--- config.mk ---
export PLATFORM = ihp-sg13g2
export DESIGN_NAME = mul_seq_arbiter_flat
export DESIGN_NICKNAME = d
export VERILOG_FILES = /design/src/rtl/mul_seq_arbiter_if.sv /design/src/rtl/mul_seq_arbiter.sv /design/src/flat_wrapper.sv
export SDC_FILE = /design/constraint.sdc
export NUM_CORES = 1
export LEC_CHECK = 0
export BUFFER_PORTS_ARGS = -buffer_cell sg13g2_buf_2
export CORE_MARGIN = 20
export CORE_UTILIZATION = 45
export CTS_CLUSTER_DIAMETER = 100
export DETAILED_ROUTE_END_ITERATION = 6
export PLACE_DENSITY = 0.78
export SLEW_MARGIN = 20
export SYNTH_ARGS = -nofsm -noshare
export SYNTH_HDL_FRONTEND = slang
export SYNTH_SLANG_ARGS = --single-unit
--- constraint.sdc ---
create_clock -name clk -period 2.5 [get_ports clk]
set_input_delay 0.125 -clock clk [delete_from_list [all_inputs] [get_ports clk]]
set_output_delay 0.125 -clock clk [all_outputs]
set_load 0.02 [all_outputs]
--- src/rtl/mul_seq_arbiter_if.sv ---
// Bundle between mul_seq_arbiter, its requesters and the shared repeated-addition
// multiplier datapath. master = arbiter side, slave = requesters plus datapath.
interface mul_seq_arbiter_if #(
  parameter int NREQ = 4,
  parameter int W    = 8
);
  logic [NREQ-1:0]   req;
  logic [NREQ*W-1:0] a_in;
  logic [NREQ*W-1:0] b_in;
  logic [NREQ-1:0]   gnt;
  logic [NREQ-1:0]   done;
  logic              busy;
  logic [2*W-1:0]    result;
  logic              ld_a;
  logic              ld_b;
  logic              clr;
  logic              ld_p;
  logic              dec;
  logic [W-1:0]      op_a;
  logic [W-1:0]      op_b;
  logic              eqz;
  logic [2*W-1:0]    prod_in;

  modport master (
    input  req, a_in, b_in, eqz, prod_in,
    output gnt, done, busy, result, ld_a, ld_b, clr, ld_p, dec, op_a, op_b
  );

  modport slave (
    output req, a_in, b_in, eqz, prod_in,
    input  gnt, done, busy, result, ld_a, ld_b, clr, ld_p, dec, op_a, op_b
  );
endinterface

--- src/rtl/mul_seq_arbiter.sv ---
// Round-robin arbiter + sequencer for a shared repeated-addition multiplier.
// Optional MULSEQ_ZERO_SKIP_EN: zero operands short-circuit through a ZERO state.
module mul_seq_arbiter #(
  parameter int NREQ = 4,
  parameter int W    = 8
) (
  input  logic               clk,
  input  logic               rst,
  mul_seq_arbiter_if.master  bus
);

  localparam int IW = (NREQ > 1) ? $clog2(NREQ) : 1;
  localparam logic [NREQ-1:0] ONE_HOT0 = {{(NREQ-1){1'b0}}, 1'b1};

  typedef enum logic [2:0] {
    IDLE = 3'd0,
    LDA  = 3'd1,
    LDB  = 3'd2,
    ADD  = 3'd3,
`ifdef MULSEQ_ZERO_SKIP_EN
    ZERO = 3'd5,
`endif
    DONE = 3'd4
  } state_t;

  state_t            state_q;
  state_t            state_nxt;
  logic [NREQ-1:0]   gnt_q;
  logic [IW-1:0]     idx_q;
  logic [IW-1:0]     rr_ptr_q;
  logic [W-1:0]      op_a_q;
  logic [W-1:0]      op_b_q;
  logic [2*W-1:0]    result_q;

  logic [IW-1:0]     sel_c;
  logic [IW-1:0]     lane_c;
  logic              any_req_c;
  logic [W-1:0]      sel_a_c;
  logic [W-1:0]      sel_b_c;
  logic              legal_c;
  logic              ld_a_c;
  logic              ld_b_c;
  logic              clr_c;
  logic              ld_p_c;
  logic              dec_c;

  // Round-robin search: first asserted lane at or above rr_ptr, wrapping.
  always_comb begin
    sel_c     = '0;
    lane_c    = '0;
    any_req_c = 1'b0;
    for (int k = 0; k < NREQ; k++) begin
      lane_c = IW'((int'(rr_ptr_q) + k) % NREQ);
      if (!any_req_c && bus.req[lane_c]) begin
        any_req_c = 1'b1;
        sel_c     = lane_c;
      end
    end
  end

  assign sel_a_c = bus.a_in[sel_c*W +: W];
  assign sel_b_c = bus.b_in[sel_c*W +: W];

`ifdef MULSEQ_ZERO_SKIP_EN
  logic zero_op_c;
  assign zero_op_c = (sel_a_c == '0) || (sel_b_c == '0);
`endif

  always_comb begin
    state_nxt = state_q;
    legal_c   = 1'b1;
    ld_a_c    = 1'b0;
    ld_b_c    = 1'b0;
    clr_c     = 1'b0;
    ld_p_c    = 1'b0;
    dec_c     = 1'b0;
    case (state_q)
      IDLE: begin
        if (any_req_c) begin
`ifdef MULSEQ_ZERO_SKIP_EN
          state_nxt = zero_op_c ? ZERO : LDA;
`else
          state_nxt = LDA;
`endif
        end
      end
      LDA: begin
        ld_a_c    = 1'b1;
        state_nxt = LDB;
      end
      LDB: begin
        ld_b_c    = 1'b1;
        clr_c     = 1'b1;
        state_nxt = ADD;
      end
      // The zero-check cycle issues no strobes, so ADD lasts b+1 cycles.
      ADD: begin
        if (bus.eqz) begin
          state_nxt = DONE;
        end else begin
          ld_p_c = 1'b1;
          dec_c  = 1'b1;
        end
      end
`ifdef MULSEQ_ZERO_SKIP_EN
      ZERO: begin
        clr_c     = 1'b1;
        state_nxt = DONE;
      end
`endif
      DONE: state_nxt = IDLE;
      default: begin
        legal_c   = 1'b0;
        state_nxt = IDLE;
      end
    endcase
  end

  always_ff @(posedge clk or negedge rst) begin
    if (!rst) begin
      state_q <= IDLE;
    end else begin
      state_q <= state_nxt;
    end
  end

  // Grant capture in IDLE, completion bookkeeping in DONE.
  always_ff @(posedge clk or negedge rst) begin
    if (!rst) begin
      gnt_q    <= '0;
      idx_q    <= '0;
      rr_ptr_q <= '0;
      op_a_q   <= '0;
      op_b_q   <= '0;
      result_q <= '0;
    end else begin
      if (state_q == IDLE && any_req_c) begin
        gnt_q  <= ONE_HOT0 << sel_c;
        idx_q  <= sel_c;
        op_a_q <= sel_a_c;
        op_b_q <= sel_b_c;
      end
      if (state_q == DONE) begin
        result_q <= bus.prod_in;
        rr_ptr_q <= (idx_q == IW'(NREQ - 1)) ? '0 : idx_q + 1'b1;
        gnt_q    <= '0;
      end
      if (!legal_c) begin
        gnt_q <= '0;
      end
    end
  end

  assign bus.gnt    = gnt_q;
  assign bus.done   = (state_q == DONE) ? gnt_q : '0;
  assign bus.busy   = (state_q != IDLE);
  assign bus.result = result_q;
  assign bus.op_a   = op_a_q;
  assign bus.op_b   = op_b_q;
  assign bus.ld_a   = ld_a_c;
  assign bus.ld_b   = ld_b_c;
  assign bus.clr    = clr_c;
  assign bus.ld_p   = ld_p_c;
  assign bus.dec    = dec_c;

endmodule

--- src/flat_wrapper.sv ---
// flat-port wrapper written by rule: the top's interface ports become plain ports
module mul_seq_arbiter_flat 
#(
  parameter int NREQ = 4,
  parameter int W    = 8
)
  (clk, rst, bus_req, bus_a_in, bus_b_in, bus_eqz, bus_prod_in, bus_gnt, bus_done, bus_busy, bus_result, bus_ld_a, bus_ld_b, bus_clr, bus_ld_p, bus_dec, bus_op_a, bus_op_b);
  mul_seq_arbiter_if #(.NREQ(NREQ), .W(W)) bus_i ();
  input  logic clk;
  input  logic rst;
  input wire logic [$bits(bus_i.req)-1:0] bus_req;
  input wire logic [$bits(bus_i.a_in)-1:0] bus_a_in;
  input wire logic [$bits(bus_i.b_in)-1:0] bus_b_in;
  input wire logic [$bits(bus_i.eqz)-1:0] bus_eqz;
  input wire logic [$bits(bus_i.prod_in)-1:0] bus_prod_in;
  output wire logic [$bits(bus_i.gnt)-1:0] bus_gnt;
  output wire logic [$bits(bus_i.done)-1:0] bus_done;
  output wire logic [$bits(bus_i.busy)-1:0] bus_busy;
  output wire logic [$bits(bus_i.result)-1:0] bus_result;
  output wire logic [$bits(bus_i.ld_a)-1:0] bus_ld_a;
  output wire logic [$bits(bus_i.ld_b)-1:0] bus_ld_b;
  output wire logic [$bits(bus_i.clr)-1:0] bus_clr;
  output wire logic [$bits(bus_i.ld_p)-1:0] bus_ld_p;
  output wire logic [$bits(bus_i.dec)-1:0] bus_dec;
  output wire logic [$bits(bus_i.op_a)-1:0] bus_op_a;
  output wire logic [$bits(bus_i.op_b)-1:0] bus_op_b;
  assign bus_i.req = bus_req;
  assign bus_i.a_in = bus_a_in;
  assign bus_i.b_in = bus_b_in;
  assign bus_i.eqz = bus_eqz;
  assign bus_i.prod_in = bus_prod_in;
  assign bus_gnt = bus_i.gnt;
  assign bus_done = bus_i.done;
  assign bus_busy = bus_i.busy;
  assign bus_result = bus_i.result;
  assign bus_ld_a = bus_i.ld_a;
  assign bus_ld_b = bus_i.ld_b;
  assign bus_clr = bus_i.clr;
  assign bus_ld_p = bus_i.ld_p;
  assign bus_dec = bus_i.dec;
  assign bus_op_a = bus_i.op_a;
  assign bus_op_b = bus_i.op_b;
  mul_seq_arbiter #(.NREQ(NREQ), .W(W)) u_core (.clk(clk), .rst(rst), .bus(bus_i));
endmodule
==> flow_summary.html, run 1 <==
<table>
<tr><th>Metric</th><th>Value</th></tr>
<tr><th colspan="2">Synth</th></tr>
<tr><td>Library cells used by synthesis</td><td>26</td></tr>
<tr><td>Synthesized cell area</td><td>4430 um2</td></tr>
<tr><td>Post-synthesis net count</td><td>341</td></tr>
<tr><td>Cells after Synth</td><td>254</td></tr>
<tr><td>Cells taking the most area after synthesis</td><td>sg13g2_dfrbpq_1 (48%), sg13g2_mux2_1 (14%), sg13g2_a221oi_1 (5.6%), sg13g2_o21ai_1 (5.3%), sg13g2_nand3b_1 (4.6%)</td></tr>
<tr><td>Number of synthesized register bits</td><td>43</td></tr>
<tr><td>Count of yosys warnings during synthesis</td><td>1</td></tr>
<tr><td>Yosys top cell by area</td><td>sg13g2_dfrbpq_1</td></tr>
<tr><td>Per-instance average area after synthesis</td><td>17.4 um2</td></tr>
<tr><td>Area share of the largest cell type after synthesis</td><td>47.5%</td></tr>
<tr><td>Sequential-to-total area share from yosys stat</td><td>47.5%</td></tr>
<tr><th colspan="2">Final layout</th></tr>
<tr><td>Commonest non-fill, non-tap cells in the layout</td><td>sg13g2_buf_2 (132), sg13g2_dfrbpq_1 (43), sg13g2_mux2_1 (33)</td></tr>
<tr><td>Area added between synthesis and finish</td><td>31.4%</td></tr>
<tr><td>Combined area of the multi-input logic cells</td><td>2020 um2</td></tr>
<tr><td>Ant diodes</td><td>0</td></tr>
<tr><td>Most frequent standard cell in the layout excluding fill and tap cells</td><td>sg13g2_buf_2</td></tr>
<tr><td>Final non-filler cell total</td><td>411</td></tr>
<tr><td>Fraction of final layout cells with drive strength greater than 1</td><td>35.0%</td></tr>
<tr><td>Filler cells</td><td>496</td></tr>
<tr><td>Final net count</td><td>495</td></tr>
<tr><td>Area occupied by registers</td><td>2110 um2</td></tr>
<tr><th colspan="2">Global routing</th></tr>
<tr><td>Number of antenna violations at the first check in global routing</td><td>0</td></tr>
<tr><td>First-pass GRT wire length</td><td>17000 um</td></tr>
<tr><td>Largest net degree at the start of global routing</td><td>9</td></tr>
<tr><td>GRT Residual Overflow</td><td>0</td></tr>
<tr><td>Via count of the first global-routing pass</td><td>2449</td></tr>
<tr><td>Total Routing Usage GR</td><td>8.03%</td></tr>
<tr><th colspan="2">Critical path</th></tr>
<tr><td>R2r startpoint</td><td>u_core.rr_ptr_q[0]</td></tr>
<tr><td>Worst R2R Setup Slack</td><td>930 ps</td></tr>
<tr><td>Crit path max fanout</td><td>8</td></tr>
<tr><td>Crit path launch</td><td>u_core.rr_ptr_q[0]</td></tr>
<tr><td>Type of element capturing the critical path</td><td>flip-flop</td></tr>
<tr><td>Critical path data required time</td><td>2600 ps</td></tr>
<tr><td>Depth of the worst register-to-register path</td><td>7</td></tr>
<tr><td>Data arrival time at the worst-slack endpoint</td><td>1660 ps</td></tr>
<tr><td>Critical Path Start Type</td><td>flip-flop</td></tr>
<tr><td>Classification of the worst setup path</td><td>flip-flop to flip-flop</td></tr>
<tr><td>Worst flop-to-flop path endpoint</td><td>u_core.bus.op_b[7]</td></tr>
<tr><th colspan="2">Timing</th></tr>
<tr><td>Worst-margin pin slew</td><td>391 ps</td></tr>
<tr><td>Maximum achievable frequency</td><td>0.639 GHz</td></tr>
<tr><td>Final critical delay including setup and external delays</td><td>1570 ps</td></tr>
<tr><td>Max Slew Vio Count</td><td>0</td></tr>
<tr><td>Post-route clock skew</td><td>6.72 ps</td></tr>
<tr><td>Setup slack after layout</td><td>935 ps</td></tr>
<tr><td>Setup repair after global routing missed its margin</td><td>false</td></tr>
<tr><td>Worst hold slack after final layout</td><td>93.1 ps</td></tr>
<tr><td>Ratio of final minimum period to clock period</td><td>62.6%</td></tr>
<tr><td>TNS Setup</td><td>0 ps</td></tr>
<tr><td>Final setup violation count</td><td>0</td></tr>
<tr><td>Max-fanout violation count</td><td>0</td></tr>
<tr><td>Total count of hold-check failures in the final report</td><td>0</td></tr>
<tr><td>Max-slew headroom at the worst pin</td><td>84.4%</td></tr>
<tr><th colspan="2">Route</th></tr>
<tr><td>Antenna-violating nets left</td><td>0</td></tr>
<tr><td>Routed vias/inst</td><td>5.84</td></tr>
<tr><td>Via Count</td><td>2400</td></tr>
<tr><td>DRC violation total after the first TritonRoute iteration</td><td>125</td></tr>
<tr><td>Detailed-route wire length</td><td>11700 um</td></tr>
<tr><td>Wire length per cell after detailed routing</td><td>28.5 um</td></tr>
<tr><td>Post-route DRC violation count</td><td>0</td></tr>
<tr><td>Length of the first detailed-routing pass in iterations</td><td>4</td></tr>
<tr><th colspan="2">Clock tree</th></tr>
<tr><td>Clock tree from TritonCTS</td><td>done</td></tr>
<tr><td>Clock-pin slew on the worst setup and hold paths</td><td>50 ps</td></tr>
<tr><td>CTS root buf</td><td>sg13g2_buf_4</td></tr>
<tr><td>Post-CTS Resized</td><td>0</td></tr>
<tr><td>Inserted Clock Buffers</td><td>9</td></tr>
<tr><td>Clock latency reported for the late side of the worst-skew pair</td><td>220 ps</td></tr>
<tr><td>Buffer levels on the longest clock path</td><td>2</td></tr>
<tr><td>Number of setup buffers added after CTS</td><td>0</td></tr>
<tr><td>Hold-fix buffers at CTS</td><td>0</td></tr>
<tr><td>CTS sink cnt</td><td>43</td></tr>
<tr><td>Number of levels in the clock H-tree</td><td>3</td></tr>
<tr><th colspan="2">Floorplanning</th></tr>
<tr><td>Site Rows</td><td>25</td></tr>
<tr><td>Effective utilization at floorplan</td><td>47.4%</td></tr>
<tr><td>Die area</td><td>19400 um2</td></tr>
<tr><td>Tap cell instance count</td><td>0</td></tr>
<tr><td>Boundary pin count</td><td>133</td></tr>
<tr><td>Die width</td><td>139 um</td></tr>
<tr><td>Vertical die dimension</td><td>139 um</td></tr>
<tr><td>Area of the core</td><td>9340 um2</td></tr>
<tr><th colspan="2">Power and ir drop</th></tr>
<tr><td>Leakage power of the design</td><td>254 nW</td></tr>
<tr><td>Cell Pwr Density</td><td>512 nW/um2</td></tr>
<tr><td>Worst voltage drop across the vdd grid</td><td>3830 uV</td></tr>
<tr><td>Total power of the final layout</td><td>2.98 mW</td></tr>
<tr><th colspan="2">Worst hold path</th></tr>
<tr><td>Worst hold start</td><td>bus_prod_in[12]</td></tr>
<tr><td>Cell count of the worst hold path</td><td>2</td></tr>
<tr><td>Path category of the worst min-delay check</td><td>input port to flip-flop</td></tr>
<tr><td>Worst Hold Endpoint</td><td>u_core.bus.result[12]</td></tr>
<tr><th colspan="2">Run</th></tr>
<tr><td>Max-cap violations</td><td>0</td></tr>
<tr><th colspan="2">Placed design</th></tr>
<tr><td>Port-buffer cells</td><td>132</td></tr>
<tr><td>Final RePlAce weighted congestion</td><td>0.590</td></tr>
<tr><td>Total half-perimeter wirelength after legalization and detailed placement</td><td>9930 um</td></tr>
<tr><td>Pre-CTS worst setup slack</td><td>978 ps</td></tr>
<tr><td>Placed Instances</td><td>397</td></tr>
<tr><th colspan="2">Outcome</th></tr>
<tr><td>Outcome</td><td>complete, no violations</td></tr>
</table>
[state kept, by name (all words and copies together), names as in the netlist]
name / flops
u_core.bus.gnt: 4
u_core.bus.op_a: 8
u_core.bus.op_b: 8
u_core.bus.result: 16
u_core.idx_q: 2
u_core.rr_ptr_q: 2
u_core.state_q: 3
[through the flow]
stage,instance area (um2),util (%)
CTS,5820,62.3
global placement,5670,60.6
floorplan,4430,-
global route,5820,62.3
detailed placement,5670,60.6
finish,5820,62.3
[power breakdown]
part           total (mW)  switching [mW]  internal (mW)
logic                1.21           0.660          0.547
clock network       0.293           0.154          0.138
registers            1.48           0.117           1.36
total                2.98           0.932           2.05
[synthesized netlist by cell type]
cell and number:
sg13g2_nor3_1 7, sg13g2_and2_1 7, sg13g2_nand2b_2 1, sg13g2_o21ai_1 26, sg13g2_nand2_1 8, sg13g2_nor2_1 10, sg13g2_mux2_1 33, sg13g2_nand2b_1 10
sg13g2_a221oi_1 17, sg13g2_xor2_1 1, sg13g2_nor2b_1 3, sg13g2_or3_1 1, sg13g2_buf_8 2, sg13g2_a21oi_2 1, sg13g2_dfrbpq_1 43, sg13g2_buf_1 13
sg13g2_nand3b_1 16, sg13g2_a21oi_1 6, sg13g2_or2_1 1, sg13g2_and3_1 1, sg13g2_buf_2 5, sg13g2_nor3_2 1, sg13g2_a21o_1 1, sg13g2_a22oi_1 17
sg13g2_nor4_1 1, sg13g2_inv_1 22
[how the worst max path moves through the flow]
stage                                     to  slack (ps)  cells after the start
final                     u_core.bus.op_b[7]         930                      7
after global routing      u_core.bus.op_b[7]         820                      7
after CTS                 u_core.bus.op_b[7]         960                      7
after detailed placement  u_core.bus.op_b[7]         980                      7
after global placement    u_core.bus.op_b[7]        1090                      8
after floorplan           u_core.bus.op_b[0]        1320                      7
[final cells by class]
cell class / count / share of cell area (%)
Sequential cell: 43 / 36.2
Inverter: 22 / 2.06
Clock inverter: 5 / 0.467
Multi-Input combinational cell: 169 / 34.6
Clock buffer: 9 / 2.24
Timing Repair Buffer: 163 / 24.4
[worst max-delay path, stage by stage (launching register included)]
cell and delay, ps:
sg13g2_dfrbpq_1 270, sg13g2_inv_1 100, sg13g2_a221oi_1 360, sg13g2_buf_1 200
sg13g2_buf_1 190, sg13g2_o21ai_1 110, sg13g2_mux2_1 130, sg13g2_a22oi_1 80
[kinds of logic (layout without fill, tap and decap cells)]
kind of cell | after synthesis | after routing | share of synthesized area (%)
simple gates | 67 | 67 | 14.8
buf+inv | 42 | 199 | 6.92
flops | 43 | 43 | 47.5
compound gates | 68 | 68 | 16.9
mux | 33 | 33 | 13.5
xor+xnor | 1 | 1 | 0.328
[per-layer routing]
layer   global-route usage (%)  routed length, um  vias up
Metal5                       0                  0        -
Metal4                       0                212        0
Metal3                    13.0               5520       45
Metal2                    20.0               5980     1095
Metal1                       -                  -     1260
(Power assumes the default switching activity.)
==> inputs of run 2 (changes only) <==
- CORE_UTILIZATION: 45 -> 43
- clock period: 2.5 -> 1.3 ns (I/O delays scaled with it)
==> run 2 against run 1 <==
Compared with the run above: sequential power up 93%; first-iteration DRC count up 13%; combinational power up 100%; sequential share of layout area down 1.0 points; critical path depth down 1; critical path type is now flip-flop to primary output; largest power group unchanged; highest routed layer unchanged.
==> flow_summary.html, run 2 (same netlist as run 1, synthesis figures left out) <==
<table>
<tr><th>Metric</th><th>Value</th></tr>
<tr><th colspan="2">Timing</th></tr>
<tr><td>Ratio of final minimum period to clock period</td><td>92.0%</td></tr>
<tr><td>Max-fanout violation count</td><td>0</td></tr>
<tr><td>Setup slack after layout</td><td>104 ps</td></tr>
<tr><td>Final setup violation count</td><td>0</td></tr>
<tr><td>Max-slew headroom at the worst pin</td><td>91.5%</td></tr>
<tr><td>TNS Setup</td><td>0 ps</td></tr>
<tr><td>Final critical delay including setup and external delays</td><td>1200 ps</td></tr>
<tr><td>Total count of hold-check failures in the final report</td><td>0</td></tr>
<tr><td>Setup repair after global routing missed its margin</td><td>false</td></tr>
<tr><td>Worst-margin pin slew</td><td>214 ps</td></tr>
<tr><td>Max Slew Vio Count</td><td>0</td></tr>
<tr><td>Maximum achievable frequency</td><td>0.836 GHz</td></tr>
<tr><td>Post-route clock skew</td><td>7.39 ps</td></tr>
<tr><th colspan="2">Clock tree</th></tr>
<tr><td>Clock latency reported for the late side of the worst-skew pair</td><td>240 ps</td></tr>
<tr><td>Number of levels in the clock H-tree</td><td>3</td></tr>
<tr><td>Buffer levels on the longest clock path</td><td>2</td></tr>
<tr><td>Inserted Clock Buffers</td><td>9</td></tr>
<tr><td>Clock tree from TritonCTS</td><td>done</td></tr>
<tr><td>Clock-pin slew on the worst setup and hold paths</td><td>50 ps</td></tr>
<tr><td>CTS sink cnt</td><td>43</td></tr>
<tr><td>Hold-fix buffers at CTS</td><td>0</td></tr>
<tr><td>CTS root buf</td><td>sg13g2_buf_4</td></tr>
<tr><th colspan="2">Critical path</th></tr>
<tr><td>R2r startpoint</td><td>u_core.rr_ptr_q[1]</td></tr>
<tr><td>Worst flop-to-flop path endpoint</td><td>u_core.bus.op_b[5]</td></tr>
<tr><td>Depth of the worst register-to-register path</td><td>7</td></tr>
<tr><td>Type of element capturing the critical path</td><td>primary output</td></tr>
<tr><td>Data arrival time at the worst-slack endpoint</td><td>1130 ps</td></tr>
<tr><td>Crit path max fanout</td><td>6</td></tr>
<tr><td>Critical path data required time</td><td>1240 ps</td></tr>
<tr><td>Critical Path Start Type</td><td>flip-flop</td></tr>
<tr><td>Worst R2R Setup Slack</td><td>110 ps</td></tr>
<tr><td>Classification of the worst setup path</td><td>flip-flop to primary output</td></tr>
<tr><th colspan="2">Placed design</th></tr>
<tr><td>Placed Instances</td><td>405</td></tr>
<tr><td>Total half-perimeter wirelength after legalization and detailed placement</td><td>10400 um</td></tr>
<tr><td>Final RePlAce weighted congestion</td><td>0.541</td></tr>
<tr><td>Pre-CTS worst setup slack</td><td>52.6 ps</td></tr>
<tr><td>Port-buffer cells</td><td>132</td></tr>
<tr><th colspan="2">Global routing</th></tr>
<tr><td>Via count of the first global-routing pass</td><td>2605</td></tr>
<tr><td>First-pass GRT wire length</td><td>18100 um</td></tr>
<tr><td>GRT Residual Overflow</td><td>0</td></tr>
<tr><td>Number of antenna violations at the first check in global routing</td><td>0</td></tr>
<tr><td>Total Routing Usage GR</td><td>8.28%</td></tr>
<tr><td>Largest net degree at the start of global routing</td><td>9</td></tr>
<tr><th colspan="2">Floorplanning</th></tr>
<tr><td>Boundary pin count</td><td>133</td></tr>
<tr><td>Effective utilization at floorplan</td><td>44.5%</td></tr>
<tr><td>Tap cell instance count</td><td>0</td></tr>
<tr><td>Vertical die dimension</td><td>142 um</td></tr>
<tr><td>Die width</td><td>142 um</td></tr>
<tr><td>Site Rows</td><td>26</td></tr>
<tr><td>Die area</td><td>20000 um2</td></tr>
<tr><td>Area of the core</td><td>9950 um2</td></tr>
<tr><th colspan="2">Worst hold path</th></tr>
<tr><td>Cell count of the worst hold path</td><td>2</td></tr>
<tr><td>Worst hold start</td><td>bus_prod_in[11]</td></tr>
<tr><td>Worst Hold Endpoint</td><td>u_core.bus.result[11]</td></tr>
<tr><td>Path category of the worst min-delay check</td><td>input port to flip-flop</td></tr>
<tr><th colspan="2">Final layout</th></tr>
<tr><td>Final net count</td><td>505</td></tr>
<tr><td>Area added between synthesis and finish</td><td>35.4%</td></tr>
<tr><td>Post-Route Utilization</td><td>60.3%</td></tr>
<tr><td>Final non-filler cell total</td><td>421</td></tr>
<tr><td>Number of flip-flops in the largest register</td><td>16</td></tr>
<tr><td>Commonest non-fill, non-tap cells in the layout</td><td>sg13g2_buf_2 (143), sg13g2_dfrbpq_1 (41), sg13g2_mux2_1 (33)</td></tr>
<tr><td>Fraction of final layout cells with drive strength greater than 1</td><td>39.2%</td></tr>
<tr><td>Ant diodes</td><td>0</td></tr>
<tr><td>Most frequent standard cell in the layout excluding fill and tap cells</td><td>sg13g2_buf_2</td></tr>
<tr><th colspan="2">Route</th></tr>
<tr><td>DRC violation total after the first TritonRoute iteration</td><td>141</td></tr>
<tr><td>Detailed-route wire length</td><td>12400 um</td></tr>
<tr><td>Antenna-violating nets left</td><td>0</td></tr>
<tr><td>Post-route DRC violation count</td><td>0</td></tr>
<tr><td>Routed vias/inst</td><td>6.01</td></tr>
<tr><td>Length of the first detailed-routing pass in iterations</td><td>4</td></tr>
<tr><td>Via Count</td><td>2532</td></tr>
<tr><td>Wire length per cell after detailed routing</td><td>29.5 um</td></tr>
<tr><th colspan="2">Power and ir drop</th></tr>
<tr><td>Cell Pwr Density</td><td>989 nW/um2</td></tr>
<tr><td>Leakage power of the design</td><td>286 nW</td></tr>
<tr><td>Worst voltage drop across the vdd grid</td><td>8590 uV</td></tr>
<tr><th colspan="2">Outcome</th></tr>
<tr><td>Outcome</td><td>complete, no violations</td></tr>
<tr><th colspan="2">Run</th></tr>
<tr><td>Max-cap violations</td><td>0</td></tr>
</table>
## run 2: cell types whose count changed in the layout (fill, tap and decap cells not counted)
cell             delta
sg13g2_buf_4        +4
sg13g2_dfrbpq_2     +2
sg13g2_buf_8        +3
sg13g2_buf_2       +11
sg13g2_buf_1        -8
sg13g2_and2_2       +1
sg13g2_and2_1       -1
sg13g2_dfrbpq_1     -2
## run 2: final cells by class
cell class                      count  area (um2)
Fill cell                         533        3950
Sequential cell                    43        2110
Multi-Input combinational cell    169        2020
Timing Repair Buffer              173        1590
Clock buffer                        9         131
Inverter                           22         120
Clock inverter                      5        27.2
## run 2: metal layers
layer | wire length (um) | track usage [%] | up-vias
Metal5 | 0 | 0 | -
Metal4 | 447 | 0.118 | 0
Metal3 | 5960 | 13.5 | 72
Metal2 | 6020 | 20.3 | 1176
Metal1 | - | - | 1284
## run 2: worst max-delay path, stage by stage (launching register included)
cell             delay (ps)
sg13g2_dfrbpq_1         220
sg13g2_nor2_1            90
sg13g2_buf_1            120
sg13g2_and2_2           150
sg13g2_buf_4            130
sg13g2_and2_1            90
sg13g2_buf_2            100
## run 2: metrics by stage
step	power, mW	instance area [um2]	hold slack, ps
CTS	5.94	5970	19.4
global placement	5.27	5810	250
detailed placement	5.36	5810	261
floorplan	4.37	4430	162
global route	6.24	6000	5.68
finish	5.93	6000	26.1
## run 2: power by group
group / total (mW) / switching (mW) / internal (mW)
Sequential: 2.86 / 0.236 / 2.63
Clock: 0.584 / 0.318 / 0.266
Combinational: 2.48 / 1.32 / 1.17
Total: 5.93 / 1.87 / 4.06
## run 2: worst max path at each step
stage	from	to	slack (ps)	depth (start not counted)
finish	u_core.state_q[1]	bus_done[3]	100	6
global placement	u_core.rr_ptr_q[1]	u_core.bus.op_b[3]	130	6
detailed placement	u_core.rr_ptr_q[0]	u_core.bus.op_a[5]	50	7
floorplan	u_core.rr_ptr_q[1]	u_core.bus.op_b[0]	120	7
global route	u_core.state_q[1]	bus_done[3]	20	6
CTS	u_core.state_q[1]	bus_done[1]	20	6
## run 2: repair_timing
action,CTS,global route
setup endpoints to repair,1,17
setup buffers,0,2
resized for setup,1,7
